**src/rtl/trace_pkg.sv**
```systemverilog
// Shared trace record layout and overflow-policy constants for the retire trace buffer.
package trace_pkg;

    localparam int TRACE_STALL = 0;
    localparam int TRACE_DROP  = 1;

    // Wide enough to hold an active count of up to four channels.
    localparam int CNT_W = 3;

    typedef struct packed {
        logic        valid;
        logic [31:0] pc;
        logic [31:0] inst;
        logic        rdv;
        logic [4:0]  rd_x;
        logic [31:0] rd_data;
        logic        pcv;
        logic [31:0] pc_x;
        logic [31:0] seq;
        logic        gap;
    } trace_rec_t;

endpackage

```
**src/rtl/trace_compact.sv**
```systemverilog
// Packs the active retire channels: each channel gets its slot offset, plus the total active count.
module trace_compact
    import trace_pkg::*;
#(
    parameter int NCH = 2
) (
    input  logic [NCH-1:0]            active_i,
    output logic [NCH-1:0][CNT_W-1:0] offset_o,
    output logic [CNT_W-1:0]          count_o
);

    logic [CNT_W-1:0] acc;

    always_comb begin
        acc      = '0;
        offset_o = '0;
        for (int i = 0; i < NCH; i++) begin
            offset_o[i] = acc;
            acc         = acc + CNT_W'(active_i[i]);
        end
        count_o = acc;
    end

endmodule

```
**src/rtl/trace_buffer.sv**
```systemverilog
// Multi-channel retire trace FIFO with first-word fall-through output and a stall or drop overflow policy.
module trace_buffer
    import trace_pkg::*;
#(
    parameter int NCH       = 2,
    parameter int DEPTH     = 16,
    parameter int DROP_MODE = TRACE_STALL
) (
    input  logic                    clk,
    input  logic                    reset,
    input  logic [NCH-1:0]          in_valid,
    input  logic [NCH-1:0][31:0]    in_pc,
    input  logic [NCH-1:0][31:0]    in_inst,
    input  logic [NCH-1:0]          in_rdv,
    input  logic [NCH-1:0][4:0]     in_rd_x,
    input  logic [NCH-1:0][31:0]    in_rd_data,
    input  logic [NCH-1:0]          in_pcv,
    input  logic [NCH-1:0][31:0]    in_pc_x,
    output logic                    in_ready,
    output logic                    out_valid,
    input  logic                    out_ready,
    output trace_rec_t              out_rec,
    output logic [$clog2(DEPTH):0]  level,
    output logic [15:0]             drop_cnt
);

    localparam int AW    = (DEPTH > 1) ? $clog2(DEPTH) : 1;
    localparam int LW    = $clog2(DEPTH) + 1;
    localparam int SLOTS = 1 << AW;

    logic [NCH-1:0]            active;
    logic [NCH-1:0][CNT_W-1:0] offset;
    logic [CNT_W-1:0]          count;

    logic [AW-1:0]  wptr_q, wptr_d, rptr_q, rptr_d;
    logic [LW-1:0]  level_q, level_d, free;
    logic [31:0]    seq_q, seq_d;
    logic [15:0]    drop_cnt_q, drop_cnt_d;
    logic           gap_q, gap_d;
    logic [16:0]    drop_sum;
    logic           accept, fits, push, drop, pop;

    trace_rec_t     wr_rec [NCH];
    logic [AW-1:0]  wr_idx [NCH];
    trace_rec_t     mem    [SLOTS];

    assign active = in_valid | in_rdv | in_pcv;

    trace_compact #(.NCH(NCH)) u_compact (
        .active_i (active),
        .offset_o (offset),
        .count_o  (count)
    );

    // Space is judged on the registered level only, so a pop this cycle never makes room this cycle.
    assign free   = LW'(DEPTH) - level_q;
    assign fits   = free >= LW'(count);
    assign accept = (DROP_MODE == TRACE_DROP) ? 1'b1 : (free >= LW'(NCH));
    assign push   = accept & fits & (count != '0);
    assign drop   = accept & ~fits;
    assign pop    = out_valid & out_ready;

    always_comb begin
        for (int i = 0; i < NCH; i++) begin
            wr_idx[i] = wptr_q + AW'(offset[i]);
            wr_rec[i] = '{valid:   in_valid[i],
                          pc:      in_pc[i],
                          inst:    in_inst[i],
                          rdv:     in_rdv[i],
                          rd_x:    in_rd_x[i],
                          rd_data: in_rd_data[i],
                          pcv:     in_pcv[i],
                          pc_x:    in_pc_x[i],
                          seq:     seq_q + 32'(offset[i]),
                          gap:     gap_q && (offset[i] == '0)};
        end
    end

    always_comb begin
        wptr_d     = wptr_q;
        rptr_d     = rptr_q;
        seq_d      = seq_q;
        drop_cnt_d = drop_cnt_q;
        gap_d      = gap_q;
        drop_sum   = {1'b0, drop_cnt_q} + 17'(count);
        if (accept) begin
            seq_d = seq_q + 32'(count);
        end
        if (push) begin
            wptr_d = wptr_q + AW'(count);
            gap_d  = 1'b0;
        end
        if (drop) begin
            drop_cnt_d = drop_sum[16] ? 16'hFFFF : drop_sum[15:0];
            gap_d      = 1'b1;
        end
        if (pop) begin
            rptr_d = rptr_q + 1'b1;
        end
        level_d = level_q + (push ? LW'(count) : '0) - LW'(pop);
    end

    always_ff @(posedge clk) begin
        if (reset) begin
            wptr_q     <= '0;
            rptr_q     <= '0;
            level_q    <= '0;
            seq_q      <= '0;
            drop_cnt_q <= '0;
            gap_q      <= 1'b0;
        end else begin
            wptr_q     <= wptr_d;
            rptr_q     <= rptr_d;
            level_q    <= level_d;
            seq_q      <= seq_d;
            drop_cnt_q <= drop_cnt_d;
            gap_q      <= gap_d;
        end
    end

    always_ff @(posedge clk) begin
        for (int i = 0; i < NCH; i++) begin
            if (push && active[i]) begin
                mem[wr_idx[i]] <= wr_rec[i];
            end
        end
    end

    assign in_ready  = accept;
    assign out_valid = (level_q != '0);
    assign out_rec   = mem[rptr_q];
    assign level     = level_q;
    assign drop_cnt  = drop_cnt_q;

endmodule
```
**config.mk**
```make
export PLATFORM = asap7
export DESIGN_NAME = trace_buffer
export DESIGN_NICKNAME = d
export VERILOG_FILES = /design/src/rtl/trace_pkg.sv /design/src/rtl/trace_compact.sv /design/src/rtl/trace_buffer.sv
export SDC_FILE = /design/constraint.sdc
export NUM_CORES = 2
export LEC_CHECK = 0
export ABC_AREA = 1
export BUFFER_PORTS_ARGS = -buffer_cell BUFx2_ASAP7_75t_R
export CAP_MARGIN = 15
export CORE_ASPECT_RATIO = 0.9
export CORE_MARGIN = 1.5
export CORE_UTILIZATION = 50
export CORNER = WC
export CTS_CLUSTER_DIAMETER = 10
export DETAILED_ROUTE_END_ITERATION = 16
export HOLD_SLACK_MARGIN = 3.0
export PLACE_DENSITY = 0.69
export SYNTH_ARGS = -nofsm -noshare
export SYNTH_HDL_FRONTEND = slang
export SYNTH_SLANG_ARGS = --single-unit
```
**constraint.sdc**
```tcl
# times in ps, capacitances in fF
create_clock -name clk -period 630 [get_ports clk]
set_input_delay 31.5 -clock clk [delete_from_list [all_inputs] [get_ports clk]]
set_output_delay 31.5 -clock clk [all_outputs]
set_load 1 [all_outputs]
```
# --- After elaboration in Yosys (flattened, before gate mapping) ---
# Memories as Yosys holds them, arrays and structs flattened. A register that Yosys moved wholly into a read port is not among the register bits.
# Cells that the tools add are included.
word_totals:
  elab_cells: 43
  inputBits: 275
  n_memories: 1
  out_inout_bits: 192
  reg_bits: 62
  mem_bits_rw: 2704
op_classes:
  n_reduce_logical: 7
  muxes: 10
  order_cmp: 2
  n_bitwise: 7
  add_sub_neg: 10
memory_table:
  columns: ["name", "words", "width", "rd", "rd_ports_with_merged_regs", "wr", "line", "text"]
  rows:
  - ["mem", 16, 169, 1, 1, 2, "trace_buffer.sv:45", "trace_rec_t mem [SLOTS];"]
ops:
  columns: ["cell", "n"]
  rows:
  - ["32-bit by 1-bit adder with 32-bit output", 1]
  - ["32-bit by 3-bit adder with 32-bit output", 1]
  - ["16-bit by 3-bit adder with 17-bit output", 1]
  - ["16-bit two-way mux", 1]
  - ["4-bit two-way mux", 2]
  - ["1-bit two-way mux", 6]
  - ["5-bit by 3-bit adder with 5-bit output", 1]
  - ["5-bit by 2-bit greater-or-equal comparator with 1-bit output (second input constant)", 1]
  - ["5-bit by 3-bit greater-or-equal comparator with 1-bit output", 1]
  - ["5-bit nonzero test", 1]
  - ["5-bit by 1-bit subtractor with 5-bit output", 1]
  - ["5-bit subtractor (first input constant)", 1]
  - ["4-bit by 1-bit adder with 4-bit output", 1]
  - ["4-bit by 1-bit adder with 4-bit output (second input constant)", 1]
  - ["4-bit by 3-bit adder with 4-bit output", 1]
  - ["1-bit bitwise AND", 4]
  - ["2-bit OR", 2]
  - ["1-bit logical AND", 3]
  - ["3-bit zero test", 1]
  - ["3-bit two-way mux", 1]
  - ["3-bit nonzero test", 1]
  - ["1-bit by 1-bit adder with 2-bit output", 1]
  - ["2-bit nonzero test", 1]
  - ["1-bit inverter", 1]

# --- Longest topological paths before layout ---
depth:
  depth_word: 9
  mapped_depth: 14

# --- Cells and area by module ---
# A second synthesis with hierarchy kept.
unflattened:
  hier_cells: 23587
  area_unflattened_um2: 2637.507
by_module_without_submodules:
  columns: ["module", "instances", "area_per_inst_um2", "cells_per_inst", "seq_area_each_um2"]
  rows:
  - ["trace_buffer", 1, 2636.691, 23577, 807.732]
  - ["trace_compact", 1, 0.816, 10, 0.000]

# --- Least setup slack after synthesis ---
# OpenSTA, ideal clock, no wires.
synth_path:
  path_kind: "reg2reg"
  startpoint: "register level_q[0] (netlist: level[0])"
  endpoint: "memory mem[4][103] in the netlist's numbering"
  stages_incl_launch_ff: 12
  period_less_slack_ps: 592.2
  path_buffers: 3
  arrival_ps: 562.3
  t_required_ps: 600.1
  setup_slack_ps: 37.8
  cell_sequence: "DFFHQNx1 NAND2x1 NOR2x1 NAND2x1 NAND2x1 NOR2x1 AND3x1 BUFx3 BUFx2 BUFx2 AOI22x1 OAI21x1"
synth_rtl:
  columns: ["item", "line", "text"]
  rows:
  - ["start: declaration", "trace_buffer.sv:36", "logic [LW-1:0] level_q, level_d, free;"]
  - ["start signal: assignment", "trace_buffer.sv:114", "level_q <= level_d;"]
  - ["end: declaration", "trace_buffer.sv:45", null]

==> summary.md <==
| Metric | Value |
|---|---|
| Die Outline Area | `0.00473 mm²` |
| Vert. Die Dim | `65.4 µm` |
| Worst EP arrival | `between 700 and 800 ps` |
| Die X-Extent | `72.4 µm` |
| Total setup violations reported at the end of the flow | `roughly 2.2k` |
| Via density per instance | `slightly below 10` |
| Sum of overflow across all layers after global routing | `0` |
| Count of fill cells added during filler insertion | `about 22k` |
| Final clock skew | `19.4 ps` |
| Maximum fanout encountered on the critical timing path | `14` |
| Type of origin of the critical path | `flop` |
| Clock-pin slew of the registers on the worst-case setup and hold paths | `around 24 ps` |
| Area taken by multi-input logic gates | `0.00116 mm²` |
| Power per standard cell area | `8690 mW/mm²` |
| Clk Tree Root Cell | `BUFx16f` |
| Number of synthesized register bits | `around 2.8k` |
| Standard-cell rows | `230` |
| Port Buffers | `450` |
| Clk Latency, worst-skew pair | `179 ps` |
| Total standard cell area after synthesis | `between 0.002 and 0.0025 mm²` |
| Fin crit period | `roughly 750 ps` |
| Max-cap violation count | `0` |
| Cell count after synthesis | `16.7k` |
| Leakage Power | `30600 nW` |
| Initial DRC Count | `between 4k and 5k` |
| RSZ-0062 raised after global routing | `yes` |
| Primary FF master, synth | `DFFHQNx1` |
| Classification of the worst-slack hold path | `primary input to flop` |
| Worst VDD drop | `4.48 mV` |
| TritonCTS clock tree | `built` |
| Fmax | `approximately 1.3 GHz` |
| Wire length reported by the detailed router | `72300 µm` |
| Number of I/O pins | `467` |
| Count of distinct cell types in the synthesized netlist | `41` |
| 1st-pass router iterations | `6` |
| Ratio of cells with drive above 1 in the final layout | `23.2%` |
| Number of nets with antenna violations after routing | `0` |
| DRC viols | `0` |
| Kind of end point of the critical path | `output port` |
| Setup TNS | `-53910 ps` |
| Area growth syn-to-layout | `9.74%` |
| Rel. slew slack | `16.2%` |
| Post-route cell area | `between 0.002 and 0.0025 mm²` |
| Slew of the pin with the lowest slew margin | `268 ps` |
| Routed length per instance | `roughly 4.0 µm` |
| Final-report max-slew violation count | `0` |
| Layout net count | `17.7k` |
| End-of-flow core utilization | `roughly 55%` |
| Final hold violation count | `0` |
| FF-to-FF Start | `level[2]$_SDFF_PP0_` |
| Worst path cell trace | `BUFx6f -> INVx11 -> BUFx12f -> BUFx12f -> AO21x1 -> AO21x1 -> OA211x2 -> OA21x2 -> AO21x2 -> BUFx3` |
| Buffer depth of the longest clock path | `4` |
| Asr flop ratio synth | `0%` |
| Failing checks | `setup timing` |
| Global-route wire length before repair | `100000 µm` |
| Run status | `complete, but fails checks` |
| Hpwl dp | `46700 µm` |
| Worst slack, placed | `-37.2 ps` |
| Startpoint of the most critical hold path | `in_rd_data[13]` |
| Diode count | `0` |
| Total routing usage reported by global routing | `17.4%` |
| Synth warnings | `1` |
| Max stage delay cell, worst path | `DFFHQNx3` |
| Via count | `179k` |
| Inserted Clock Buffers | `165` |
| Pin count of the biggest net entering global routing | `63` |
| Starting Density | `a little over 50%` |
| Core footprint | `0.00431 mm²` |
| Clock tree sinks | `2753` |
| Sequential-to-total area share from yosys stat | `between 30% and 40%` |
| CP Class | `flop to output port` |
| Post-route setup slack | `-118 ps` |
| Tcrit/Tclk final | `119%` |
| H-tree depth reported by CTS | `4` |
| WP data required | `roughly 600 ps` |
| Worst hold margin | `36.1 ps` |
| Delay of the slowest critical-path stage | `112 ps` |
| Register cell area after layout | `803 µm²` |
| Vias in the first global route | `149k` |
| Global placement routability congestion | `0.636` |
| Area after detailed placement | `between 0.002 and 0.0025 mm²` |
| Post-synthesis area per instance | `roughly 0.13 µm²` |
-- path summary, 6_finish.rpt --
kind / to / cells past startpoint / slack (ps)
setup reg to reg: mem[7][9]$_DFFE_PP_ / 12 / -65
hold reg to reg: mem[7][117]$_DFFE_PP_ / 1 / 75
hold / removal: mem[13][79]$_DFFE_PP_ / 7 / 36
setup / recovery: out_rec[17] / 10 / -118
-- area by class of cell --
cell class                 instances  area share [%]
clock buffer                     257            3.51
clock inverter                    40           0.301
inverter                         881            1.69
multi-input combinational      10900            48.8
sequential                      2753            33.8
tap                              692           0.849
tie                               16          0.0295
timing repair buffer            2796            11.0
-- cells in the final DEF, fill, tap and decap left out, types with 355 or more instances in the layout --
| cell | instances |
|---|---|
| OR3x1 | 435 |
| OA21x2 | 365 |
| AO22x1 | 355 |
| NOR2x1 | 483 |
| AOI21x1 | 390 |
| BUFx6f | 399 |
| AOI22x1 | 1770 |
| AND3x1 | 438 |
| NAND2x1 | 748 |
| BUFx2 | 1916 |
| DFFHQNx1 | 2749 |
| AND2x2 | 465 |
| INVx1 | 840 |
| AO21x1 | 3224 |
| OAI21x1 | 1786 |
-- timing repair --
action	4_1_cts	5_1_grt
setup buffers	22	19
endpoints found under the setup margin	1329	2591
resized for setup	304	147
hold buffers	1111	0
gates cloned	11	14
pin swaps	12	33
endpoints found under the hold margin	2230	0
-- worst max-delay path: cells and delay by family (launching register included) --
family	cells	cell delay, ps
AO/OA/AOI/OAI	5	201
flip-flops	1	112
buffers and inverters	5	186
-- where the power goes --
part           leakage (nW)  internal (mW)  switching, mW  total, mW
clock network          1920           2.34           1.58       3.91
logic                 20400           3.91           3.99       7.92
registers              8330           7.55           1.25       8.81
total                 30600           13.8           6.81       20.6
-- logic make-up (layout without fill, tap and decap cells) --
logic type	Yosys count	in the layout	synth area share, %
buffers and inverters	3072	3974	9.40
AND/OR/NAND/NOR	2653	2653	11.0
AO/OA/AOI/OAI	8159	8159	42.2
other	1	16	0.00202
adder cells (fa/ha/maj)	4	4	0.0310
XOR/XNOR	38	38	0.282
flip-flops	2753	2753	37.1
-- metal layers --
metal | part of all wire (%) | global-route usage [%] | vias up | routed length [µm]
M7 | 0.011 | 0.0186 | - | 8
M6 | 0.048 | 0.0104 | 4 | 35
M5 | 2.6 | 2.82 | 40 | 1910
M4 | 18 | 6.02 | 1396 | 13000
M3 | 46 | 34.0 | 17900 | 33500
M2 | 33 | 42.2 | 99600 | 23800
M1 | - | - | 60300 | -
-- through the flow --
stage,total power [mW],std cells
5_1_grt,21.1,18300
4_1_cts,20.4,18300
2_1_floorplan,14.9,16700
6_report,20.6,18300
3_3_place_gp,16.4,16800
3_5_place_dp,16.4,16800
-- registers in the layout, indices dropped and copies added, names as in the netlist, named ones only --
name	flops
wptr_q	4
rptr_q	4
mem	2704
level	5
seq_q	32
-- cells in the mapped netlist, drive strengths merged (2+ instances only) --
library cell,count,area [µm²]
AOI22,1770,258
FA,2,0.408
OAI22,103,15.0
XOR2,37,5.93
AO22,357,46.8
AND2,465,40.7
AND3,441,38.7
NOR3,12,2.06
OA22,23,3.35
AOI211,14,2.45
AO221,24,3.50
MAJ,2,0.262
NAND2,756,66.5
AND4,10,1.02
AO21,3230,283
OR3,435,38.1
OAI21,1786,208
AOI221,4,0.816
NOR2,499,44.5
AO32,87,10.1
NAND3,33,5.29
INV,881,38.9
DFFHQN,2753,803
BUF,2191,165
AOI21,390,45.5
OA21,365,37.3
OA211,6,0.700
No activity file was read; power rests on OpenSTA's default activity.
